[config.mk]
export PLATFORM = asap7
export DESIGN_NAME = load_store_unit
export DESIGN_NICKNAME = d
export VERILOG_FILES = /design/src/rtl/load_store_unit_pkg.sv /design/src/rtl/lsu_load_align.sv /design/src/rtl/load_store_unit.sv
export SDC_FILE = /design/constraint.sdc
export NUM_CORES = 1
export LEC_CHECK = 0
export BUFFER_PORTS_ARGS = -buffer_cell BUFx2_ASAP7_75t_R
export CAP_MARGIN = 0
export CORE_MARGIN = 1
export CORE_UTILIZATION = 30
export CORNER = BC
export CTS_CLUSTER_SIZE = 10
export DETAILED_ROUTE_END_ITERATION = 8
export GPL_TIMING_DRIVEN = 0
export PLACE_DENSITY_LB_ADDON = 0.08
export SYNTH_ARGS = -nofsm -noshare
export SYNTH_HDL_FRONTEND = slang
export SYNTH_SLANG_ARGS = --single-unit
export TNS_END_PERCENT = 5
[constraint.sdc]
# times in ps, capacitances in fF
create_clock -name clk -period 160 [get_ports clk]
set_input_delay 8 -clock clk [delete_from_list [all_inputs] [get_ports clk]]
set_output_delay 8 -clock clk [all_outputs]
set_load 1 [all_outputs]
[src/rtl/load_store_unit_pkg.sv]
// Shared types and constants for the load/store unit.
package load_store_unit_pkg;

    localparam int DATA_WIDTH = 32;

    typedef enum logic [1:0] {
        IDLE   = 2'd0,
        REQ    = 2'd1,
        WAIT_R = 2'd2,
        DONE   = 2'd3
    } lsu_state_e;

    localparam logic [2:0] FUNCT3_LB  = 3'b000;
    localparam logic [2:0] FUNCT3_LH  = 3'b001;
    localparam logic [2:0] FUNCT3_LW  = 3'b010;
    localparam logic [2:0] FUNCT3_LBU = 3'b100;
    localparam logic [2:0] FUNCT3_LHU = 3'b101;
    localparam logic [2:0] FUNCT3_SB  = 3'b000;
    localparam logic [2:0] FUNCT3_SH  = 3'b001;
    localparam logic [2:0] FUNCT3_SW  = 3'b010;

endpackage

[src/rtl/lsu_load_align.sv]
// Load lane selection and sign/zero extension of a returned bus word.
module lsu_load_align (
    input  logic [31:0] i_word,
    input  logic [1:0]  i_addr,
    input  logic [2:0]  i_funct3,
    output logic [31:0] o_data
);
    import load_store_unit_pkg::*;

    logic [7:0]  w_byte;
    logic [15:0] w_half;

    // Pick the addressed lane, then extend according to the load type.
    always_comb begin
        w_byte = i_word[{i_addr, 3'b000} +: 8];
        w_half = i_addr[1] ? i_word[31:16] : i_word[15:0];
        case (i_funct3)
            FUNCT3_LB:  o_data = {{24{w_byte[7]}}, w_byte};
            FUNCT3_LH:  o_data = {{16{w_half[15]}}, w_half};
            FUNCT3_LBU: o_data = {24'd0, w_byte};
            FUNCT3_LHU: o_data = {16'd0, w_half};
            default:    o_data = i_word;
        endcase
    end

endmodule

[src/rtl/load_store_unit.sv]
// MEM-stage load/store unit: one bus transaction per access, stalling the pipe.
module load_store_unit #(
    parameter int DATA_WIDTH = load_store_unit_pkg::DATA_WIDTH
) (
    input  logic                  clk,
    input  logic                  rst_n,
    input  logic                  mem_read_i,
    input  logic                  mem_write_i,
    input  logic [2:0]            funct3_i,
    input  logic [DATA_WIDTH-1:0] addr_i,
    input  logic [DATA_WIDTH-1:0] wr_data_i,
    output logic [DATA_WIDTH-1:0] rd_data_o,
    output logic                  stall_o,
    output logic                  access_err_o,
    output logic                  bus_req_o,
    output logic                  bus_we_o,
    output logic [DATA_WIDTH-1:0] bus_addr_o,
    output logic [3:0]            bus_be_o,
    output logic [DATA_WIDTH-1:0] bus_wdata_o,
    input  logic                  bus_gnt_i,
    input  logic                  bus_rvalid_i,
    input  logic [DATA_WIDTH-1:0] bus_rdata_i
);
    import load_store_unit_pkg::*;

    lsu_state_e r_state, w_next;

    logic                  r_we;
    logic [DATA_WIDTH-1:0] r_addr;
    logic [3:0]            r_be;
    logic [DATA_WIDTH-1:0] r_wdata;
    logic [2:0]            r_funct3;
    logic [1:0]            r_addr_lo;
    logic [DATA_WIDTH-1:0] r_rd_data;

    logic                  w_pending;
    logic                  w_store;
    logic                  w_f3_ok;
    logic                  w_misalign;
    logic                  w_legal;
    logic                  w_go;
    logic                  w_stall;
    logic                  w_err;
    logic                  w_req;
    logic [3:0]            w_be;
    logic [DATA_WIDTH-1:0] w_wdata;
    logic [DATA_WIDTH-1:0] w_load_data;

    // A store wins when both read and write are requested.
    assign w_pending = mem_read_i | mem_write_i;
    assign w_store   = mem_write_i;

    // Legality: funct3 must be defined for the access kind and the address naturally aligned.
    always_comb begin
        if (w_store)
            w_f3_ok = (funct3_i == FUNCT3_SB) || (funct3_i == FUNCT3_SH) ||
                      (funct3_i == FUNCT3_SW);
        else
            w_f3_ok = (funct3_i == FUNCT3_LB) || (funct3_i == FUNCT3_LH) ||
                      (funct3_i == FUNCT3_LW) || (funct3_i == FUNCT3_LBU) ||
                      (funct3_i == FUNCT3_LHU);
        w_misalign = ((funct3_i[1:0] == 2'b01) && addr_i[0]) ||
                     ((funct3_i[1:0] == 2'b10) && (addr_i[1:0] != 2'b00));
        w_legal    = w_f3_ok && !w_misalign;
    end

    // Byte enables and lane-replicated write data from access size and address.
    always_comb begin
        w_be    = 4'b1111;
        w_wdata = wr_data_i;
        case (funct3_i[1:0])
            2'b00: begin
                w_be    = 4'b0001 << addr_i[1:0];
                w_wdata = {4{wr_data_i[7:0]}};
            end
            2'b01: begin
                w_be    = addr_i[1] ? 4'b1100 : 4'b0011;
                w_wdata = {2{wr_data_i[15:0]}};
            end
            default: begin
                w_be    = 4'b1111;
                w_wdata = wr_data_i;
            end
        endcase
    end

    // State register; reset abandons any in-flight transaction.
    always_ff @(posedge clk or negedge rst_n) begin
        if (!rst_n) r_state <= IDLE;
        else        r_state <= w_next;
    end

    // Next state and control outputs.
    always_comb begin
        w_next  = r_state;
        w_stall = 1'b0;
        w_err   = 1'b0;
        w_req   = 1'b0;
        w_go    = 1'b0;
        case (r_state)
            IDLE: begin
                if (w_pending) begin
                    if (w_legal) begin
                        w_go    = 1'b1;
                        w_stall = 1'b1;
                        w_next  = REQ;
                    end else begin
                        w_err   = 1'b1;
                    end
                end
            end
            REQ: begin
                w_stall = 1'b1;
                w_req   = 1'b1;
                if (bus_gnt_i) w_next = r_we ? DONE : WAIT_R;
            end
            WAIT_R: begin
                w_stall = 1'b1;
                if (bus_rvalid_i) w_next = DONE;
            end
            DONE: begin
                // Always drop back: the pipe advances this cycle, so the
                // still-visible request belongs to the finished instruction.
                w_next = IDLE;
            end
            default: w_next = IDLE;
        endcase
    end

    // Capture bus fields on acceptance; they stay put through REQ.
    always_ff @(posedge clk or negedge rst_n) begin
        if (!rst_n) begin
            r_we      <= 1'b0;
            r_addr    <= '0;
            r_be      <= 4'b0000;
            r_wdata   <= '0;
            r_funct3  <= 3'b000;
            r_addr_lo <= 2'b00;
        end else if (w_go) begin
            r_we      <= w_store;
            r_addr    <= {addr_i[DATA_WIDTH-1:2], 2'b00};
            r_be      <= w_be;
            r_wdata   <= w_wdata;
            r_funct3  <= funct3_i;
            r_addr_lo <= addr_i[1:0];
        end
    end

    lsu_load_align u_align (
        .i_word   (bus_rdata_i),
        .i_addr   (r_addr_lo),
        .i_funct3 (r_funct3),
        .o_data   (w_load_data)
    );

    // Load result updates only when read data returns.
    always_ff @(posedge clk or negedge rst_n) begin
        if (!rst_n)                                    r_rd_data <= '0;
        else if ((r_state == WAIT_R) && bus_rvalid_i)  r_rd_data <= w_load_data;
    end

    assign rd_data_o    = r_rd_data;
    assign stall_o      = w_stall;
    assign access_err_o = w_err;
    assign bus_req_o    = w_req;
    assign bus_we_o     = r_we;
    assign bus_addr_o   = r_addr;
    assign bus_be_o     = r_be;
    assign bus_wdata_o  = r_wdata;

endmodule

==> results of run 1 <==
==> critical path: stages, from the launching register on <==
cell and delay, ps:
DFFASRHQNx1 41, BUFx3 18, BUFx3 19, INVx1 9, AND2x2 17, NOR2x1 11, NAND2x2 10, BUFx3 13
==> worst paths after layout <==
| check | startpoint | endpoint | slack (ps) | depth (start not counted) |
|---|---|---|---|---|
| setup / recovery | r_state[1] | stall_o | -37 | 7 |
| hold reg to reg | bus_addr_o[11] | bus_addr_o[11] | 49 | 2 |
| hold / removal | bus_rdata_i[20] | rd_data_o[20] | 3 | 4 |
| min in group asynchronous | rst_n | bus_addr_o[17] | 4 | 5 |
| setup reg to reg | r_state[1] | bus_addr_o[7] | -36 | 7 |
| max in group asynchronous | rst_n | bus_we_o | 109 | 6 |
==> power by group through the flow <==
| stage | sequential (W) | combinational (W) | clock, W |
|---|---|---|---|
| after CTS | 0.00202 | 0.00295 | 0.000608 |
| after floorplan | 0.00203 | 0.00186 | 0 |
| after global placement | 0.00207 | 0.00269 | 0 |
| after global routing | 0.00205 | 0.00309 | 0.000633 |
| final | 0.00202 | 0.00294 | 0.000595 |
| after detailed placement | 0.00206 | 0.00270 | 0 |
==> cell families after synthesis <==
kind of cell / count (synthesis) / synth area share
buffers and inverters: 176 / 0.107
and+or+nand+nor: 132 / 0.134
other: 2 / 0.00101
DFF: 106 / 0.464
AOI/OAI and AO/OA: 208 / 0.294
==> what timing repair did <==
item	4_1_cts	5_1_grt
pin swaps	3	3
hold buffers	218	5
gates resized for setup	31	9
setup buffers	9	1
gates cloned	1	1
setup endpoints to repair	107	107
hold endpoints to repair	202	5
==> per-stage QoR <==
stage / util / hold slack (ps) / cells / instance area [um2] / setup slack, ps
global route: 0.462 / 0.0714 / 1312 / 131 / -47.5
CTS: 0.459 / -2.31 / 1305 / 130 / -41.7
detailed placement: 0.390 / 15.4 / 1062 / 111 / -29.4
finish: 0.462 / 2.71 / 1312 / 131 / -36.7
floorplan: - / -8.90 / 730 / 91.5 / -9.29
global placement: 0.388 / 16.7 / 1060 / 110 / -29.5
==> cell usage in the layout, fill, tap and decap left out, types with 9 or more instances in the layout <==
cell         Yosys  layout
BUFx2           36     448
INVx1          132     131
DFFASRHQNx1    106     106
TIEHIx1          1     106
NAND2x1         83      80
OA21x2          69      69
AO21x1          33      32
AO221x1         25      25
OA22x2          24      24
BUFx3            3      23
AND2x2          22      21
OA211x2         14      14
BUFx6f           1      11
OR3x1           11      11
OAI21x1         10      10
AO32x1          10       9
BUFx4            0       9
==> routing by layer <==
layer / track usage / vias up
M7: 0 / -
M6: 0 / 0
M5: 0.0295 / 0
M4: 0.0289 / 124
M3: 0.167 / 453
M2: 0.204 / 4373
M1: - / 3072
==> state kept, by name, summed over array words and instances (netlist names) <==
| signal | cells |
|---|---|
| bus_wdata_o | 32 |
| rd_data_o | 32 |
| r_addr_lo | 2 |
| r_funct3 | 3 |
| bus_we_o | 1 |
| r_state | 2 |
| bus_addr_o | 30 |
| bus_be_o | 4 |
==> area by class of cell <==
cell class	count	area, um2	area share
tap	124	3.62	0.0276
inverter	132	5.79	0.0442
clock inverter	3	0.262	0.00200
buffer	44	4.49	0.0343
clock buffer	12	1.50	0.0115
timing repair buffer	443	33.1	0.252
multi-input combinational	340	37.5	0.286
tie	108	4.72	0.0360
sequential	106	40.2	0.306
==> metrics.cfg, run 1 <==
[status]
status = complete, but fails checks
violations = setup timing

[logic_synthesis]
ys_ff_latch = 106
yosys_warnings = 1
syn_area_um2 = 86.6
yosysTopAreaCell = DFFASRHQNx1
syn_avg_cell_area_um2 = 0.139
ys_top_cells_by_area = DFFASRHQNx1, NAND2x1, OA21x2
synth-async-reset-ratio = 1.00
yosysMostFrequentCell = INVx1
ys_seq_area_frac = 0.464
synth_top_area_frac = 0.464
ys_top_cells_by_count = INVx1, DFFASRHQNx1, NAND2x1, OA21x2, BUFx2
syn_inst = 624
ys_types = 32
ys.flop_type = DFFASRHQNx1

[clock_network]
cts_buffer_depth = 2
cts_inserted_buffers = 9
worstSkewPairLatency_ps = 50
cts_root_buffer = BUFx4
cts_tree = done
cts_max_level = 3
clk_pin_slew_worst_paths_ps = 23
numClockSinks = 106

[layout]
syn_to_final_growth_pct = 51.5
fin_nets = 1289
fillerInstances = 1623
n_antenna_cell = 0
drive_above_1_share = 0.549

[worst_setup_path]
crit_fanout = 7
endpoint_kind = output pin
cp.required_ps = 152
worst-setup-path-type = reg -> out
cp.arrival_ps = 189
cp-start-kind = flip-flop

[timing]
fin_setup_tns_ps = -2736
relSlewSlack = 0.726
final.setup.worst_slack_ps = -36.7
skew_ps = 3.26
fmax_ghz = 5.08
finalCriticalPeriod_ps = 197
hold_viol = 0
slew_violations = 0
timing.final.crit_share = 1.23
rsz0062_at_grt = yes
setup_viol = 94
tightestPinTransition_ps = 87.6

[pwr]
switching_share = 0.353
combPwrFrac = 0.530
p_total_w = 0.00556
irDropWorstVdd_uv = 9310
p_seq_frac = 0.363
intPower_w = 0.00360
switching_power_w = 0.00196
leakage_nw = 67.5
power.density_nw_per_um2 = 42400
power.share.clock = 0.107

[routing]
drt_first_pass_iters = 4
route.m3.wl_um = 1200
routed_via_density = 6.11
top_layer = M5
drt-total-wl_um = 2600
drtIter0Drc = 174
ant_nets = 0
m2_length_um = 1070
wl_m4_um = 216
drc = 0
vias = 8022
wl_per_cell_um = 1.98

[grt]
grt_pass1_vias = 7728
grt_first_pass_wirelength_um = 3980
overflow = 0
grt_max_degree = 44
track_usage = 0.0872

[floorplanning]
die_h_um = 19.0
core_um2 = 284
initial_utilization = 0.305
rows = 62
die_w_um = 19.0
dieArea_um2 = 360
ios = 209

[place]
io_buffers = 206
hpwlAfterDp_um = 1880
gp_congestion = 0.556

[run]
drv_cap = 0

[worst_hold_path]
hp-class = in -> reg

Note: power is estimated with default switching activity, not from simulation.
==> run 2: changes to the inputs <==
BUFFER_PORTS_ARGS = -buffer_cell BUFx4_ASAP7_75t_R   (was -buffer_cell BUFx2_ASAP7_75t_R)
==> metrics.cfg, run 2 (synthesis gave the netlist of run 1 again) <==
[routing]
drt-total-wl_um = 2580
ant_nets = 0
drt_first_pass_iters = 5
m2_length_um = 1060
drc = 0
wl_per_cell_um = 2.00
wl_m4_um = 201
routed_via_density = 6.16
vias = 7939
drtIter0Drc = 148
top_layer = M5
route.m3.wl_um = 1200

[pwr]
switching_share = 0.336
irDropWorstVdd_uv = 9660
power.share.clock = 0.102
p_seq_frac = 0.341
leakage_nw = 73.9
power.density_nw_per_um2 = 43800
combPwrFrac = 0.556
intPower_w = 0.00394
switching_power_w = 0.00199

[layout]
syn_to_final_growth_pct = 56.5
fin_nets = 1265
mostFrequentLayoutCell = BUFx2
layoutNonFillerInstCount = 1289
drive_above_1_share = 0.540
stdcell_area_um2 = 135
final_cell_mix = BUFx2, BUFx4, INVx1
fillerInstances = 1545
n_antenna_cell = 0

[worst_setup_path]
r2r_slack_ps = -40
crit_fanout = 5
endpoint_kind = output pin
reg2reg_to = bus_addr_o[24]
cp-start-kind = flip-flop
reg2reg_depth = 8
r2r_start = r_state[1]
cp-endpoint = stall_o
cp.arrival_ps = 194
worst-setup-path-type = reg -> out
crit_start = r_state[1]
cp.required_ps = 152

[grt]
grt_max_degree = 107
track_usage = 0.0872
grt_pass1_vias = 7699
overflow = 0
grt_first_pass_wirelength_um = 4000

[timing]
rsz0062_at_grt = yes
fmax_ghz = 4.95
tightestPinTransition_ps = 262
finalCriticalPeriod_ps = 202
relSlewSlack = 0.181
hold_slack_ps = 0.900
setup_viol = 106
fin_setup_tns_ps = -2662
timing.final.crit_share = 1.26
skew_ps = 4.35
final.setup.worst_slack_ps = -42.2
slew_violations = 0
hold_viol = 0

[clock_network]
numClockSinks = 106
clk_pin_slew_worst_paths_ps = 26
cts_inserted_buffers = 9
cts_root_buffer = BUFx4
worstSkewPairLatency_ps = 51
cts_max_level = 3
cts_tree = done
cts_buffer_depth = 2

[floorplanning]
core_um2 = 284
ios = 209
initial_utilization = 0.305
rows = 62
die_h_um = 19.0
dieArea_um2 = 360
die_w_um = 19.0

[run]
drv_cap = 0

[worst_hold_path]
hp-class = in -> async

[place]
post_dp_cell_area_um2 = 116
hpwlAfterDp_um = 1850
io_buffers = 206
placedCellCount = 1060
gp_congestion = 0.547

[status]
violations = setup timing
status = complete, but fails checks

[run 2: worst min-delay path by stage]
stage          slack, ps               to
3_3_place_gp          21       r_state[0]
6_report             0.9   bus_addr_o[11]
2_1_floorplan         -9   bus_addr_o[10]
4_1_cts             0.04  bus_wdata_o[13]
5_1_grt              0.3   bus_wdata_o[5]
3_5_place_dp          21       r_state[0]
[run 2: metrics by stage]
stage	power [W]	utilization	setup WS [ps]
final	0.00593	0.477	-42.2
after floorplan	0.00389	-	-9.29
after global routing	0.00615	0.477	-51.6
after detailed placement	0.00510	0.409	-28.8
after CTS	0.00595	0.474	-44.3
after global placement	0.00510	0.409	-27.7
[run 2: what timing repair did]
item,4_1_cts,5_1_grt
resized for setup,40,5
setup buffers,10,1
endpoints found under the hold margin,120,10
hold buffers,196,6
endpoints found under the setup margin,107,108
pin swaps,11,10
[run 2: cell type report]
type	instances	area, um2	share of cell area
buffer	44	4.72	0.0349
tap	124	3.62	0.0267
clock buffer	11	1.33	0.00979
timing repair buffer	419	36.8	0.272
sequential	106	40.2	0.297
inverter	132	5.79	0.0427
clock inverter	5	0.714	0.00527
multi-input combinational	340	37.6	0.277
tie	108	4.72	0.0349
[run 2: worst max-delay path, stage by stage (launching register included)]
cell	delay, ps
DFFASRHQNx1	45
BUFx6f	16
NAND2x2	9
AO211x2	24
BUFx6f	16
BUFx12f	12
NAND2x2	6
BUFx6f	12
[run 2: power groups by stage]
stage	clock, W	combinational, W	sequential, W
after detailed placement	0	0.00304	0.00206
after global routing	0.000644	0.00346	0.00205
after global placement	0	0.00304	0.00206
final	0.000606	0.00330	0.00202
after floorplan	0	0.00186	0.00203
after CTS	0.000621	0.00330	0.00202
[run 2: per-layer routing]
| metal | track usage | vias up |
|---|---|---|
| M1 | - | 3025 |
| M2 | 0.203 | 4367 |
| M3 | 0.170 | 436 |
| M4 | 0.0257 | 111 |
| M5 | 0.0293 | 0 |
| M6 | 0 | 0 |
| M7 | 0 | - |
==> run 3: changes to the inputs <==
CORE_ASPECT_RATIO = 1.4   (was not set)
==> metrics.cfg, run 3 (synthesis gave the netlist of run 1 again) <==
[floorplanning]
initial_utilization = 0.303
dieArea_um2 = 361
core_um2 = 286
die_h_um = 22.1
die_w_um = 16.4
ios = 209
rows = 74

[timing]
hold_viol = 0
rsz0062_at_grt = yes
setup_viol = 105
hold_slack_ps = 3.15
timing.final.crit_share = 1.22
tightestPinTransition_ps = 112
skew_ps = 3.29
fmax_ghz = 5.10
slew_violations = 0
finalCriticalPeriod_ps = 196
relSlewSlack = 0.650
final.setup.worst_slack_ps = -35.9

[layout]
final_cell_mix = BUFx2, BUFx4, INVx1
final_util = 0.484
syn_to_final_growth_pct = 59.8
n_antenna_cell = 0
fillerInstances = 1522
mostFrequentLayoutCell = BUFx2
drive_above_1_share = 0.547
fin_nets = 1284

[routing]
drtIter0Drc = 185
drt-total-wl_um = 2690
vias = 7822
drc = 0
drt_first_pass_iters = 3
routed_via_density = 5.87
wl_per_cell_um = 2.02
ant_nets = 0

[worst_setup_path]
cp.arrival_ps = 188
crit_top_cell = BUFx6f
r2r_start = r_state[1]
reg2reg_depth = 8
worst-setup-path-type = reg -> out
crit_fanout = 3
path_cells = BUFx6f, NAND2x2, AO211x2, BUFx6f, BUFx12f, NAND2x2, BUFx6f
cp.required_ps = 152
crit_start = r_state[1]
cp-start-kind = flip-flop
slowest_stage = DFFASRHQNx1
cpPeakStageDelay_ps = 45
endpoint_kind = output pin

[place]
hpwlAfterDp_um = 1980
io_buffers = 206
gp_congestion = 0.603

[grt]
overflow = 0
grt_max_degree = 107
track_usage = 0.0918
grt_first_pass_wirelength_um = 4100
grt_pass1_vias = 7619

[pwr]
irDropWorstVdd_uv = 10200
switching_power_w = 0.00200
p_seq_frac = 0.336
power.density_nw_per_um2 = 43500
leakage_nw = 76.1
intPower_w = 0.00401
power.share.clock = 0.103
switching_share = 0.333
combPwrFrac = 0.561

[status]
status = complete, but fails checks
violations = setup timing

[clock_network]
cts_max_level = 3
cts_root_buffer = BUFx4
numClockSinks = 106
worstSkewPairLatency_ps = 52
cts_tree = done
cts_buffer_depth = 2
cts_inserted_buffers = 9
clk_pin_slew_worst_paths_ps = 24

[run]
drv_cap = 0

[worst_hold_path]
hp-class = in -> async

## run 3: cell types whose count changed in the layout (fill, tap and decap cells not counted), sizes merged
cell and change:
BUF +19
## run 3: routing by layer
metal	share of wire	global-route usage	wire [um]	vias to the layer above
M4	0.079	0.0322	213	111
M6	0	0	0	0
M1	-	-	-	3063
M7	0	0	0	-
M2	0.33	0.170	893	4253
M3	0.54	0.209	1460	395
M5	0.046	0.0331	123	0
## run 3: worst max-delay path, delay by kind of cell (launching register included)
family	cells	cell delay [ps]
AND/OR/NAND/NOR	2	15
buffers and inverters	4	54
AO/OA/AOI/OAI	1	20
flip-flops	1	45
## run 3: through the flow
| stage | setup TNS [ps] | cells | worst slack, ps | cell area, um2 | power [W] |
|---|---|---|---|---|---|
| 2_1_floorplan | -571 | 730 | -9.29 | 91.5 | 0.00389 |
| 3_3_place_gp | -2432 | 1084 | -33.8 | 117 | 0.00511 |
| 3_5_place_dp | -2487 | 1084 | -34.9 | 117 | 0.00511 |
| 4_1_cts | -2564 | 1310 | -39.7 | 135 | 0.00594 |
| 5_1_grt | -3026 | 1332 | -45.5 | 138 | 0.00625 |
| 6_report | -2362 | 1332 | -35.9 | 138 | 0.00601 |
## run 3: path summary, 6_finish.rpt
kind	endpoint	slack, ps
max	stall_o	-36
min	rd_data_o[28]	3
max reg2reg	bus_addr_o[15]	-31
min reg2reg	bus_addr_o[2]	49
max in group asynchronous	bus_wdata_o[5]	63
min in group clk	r_state[0]	4
## run 3: power by group through the flow
stage / combinational (W) / sequential, W / clock [W]
detailed placement: 0.00305 / 0.00207 / 0
floorplan: 0.00186 / 0.00203 / 0
finish: 0.00337 / 0.00202 / 0.000618
global route: 0.00354 / 0.00205 / 0.000662
CTS: 0.00327 / 0.00203 / 0.000636
global placement: 0.00304 / 0.00207 / 0
## run 3: final cells by class
type	count	area, um2	area share
sequential	106	40.2	0.290
clock buffer	11	1.39	0.0100
multi-input combinational	340	37.6	0.272
inverter	132	5.79	0.0418
buffer	44	4.84	0.0350
tap	148	4.32	0.0312
tie	108	4.72	0.0341
clock inverter	5	0.700	0.00506
timing repair buffer	438	38.8	0.281
## run 3: timing repair
item | 4_1_cts | 5_1_grt
setup endpoints to repair | 107 | 107
cloned | 0 | 2
pin swaps | 2 | 8
setup buffers | 9 | 13
hold buffers | 201 | 6
endpoints found under the hold margin | 127 | 52
gates resized for setup | 31 | 28
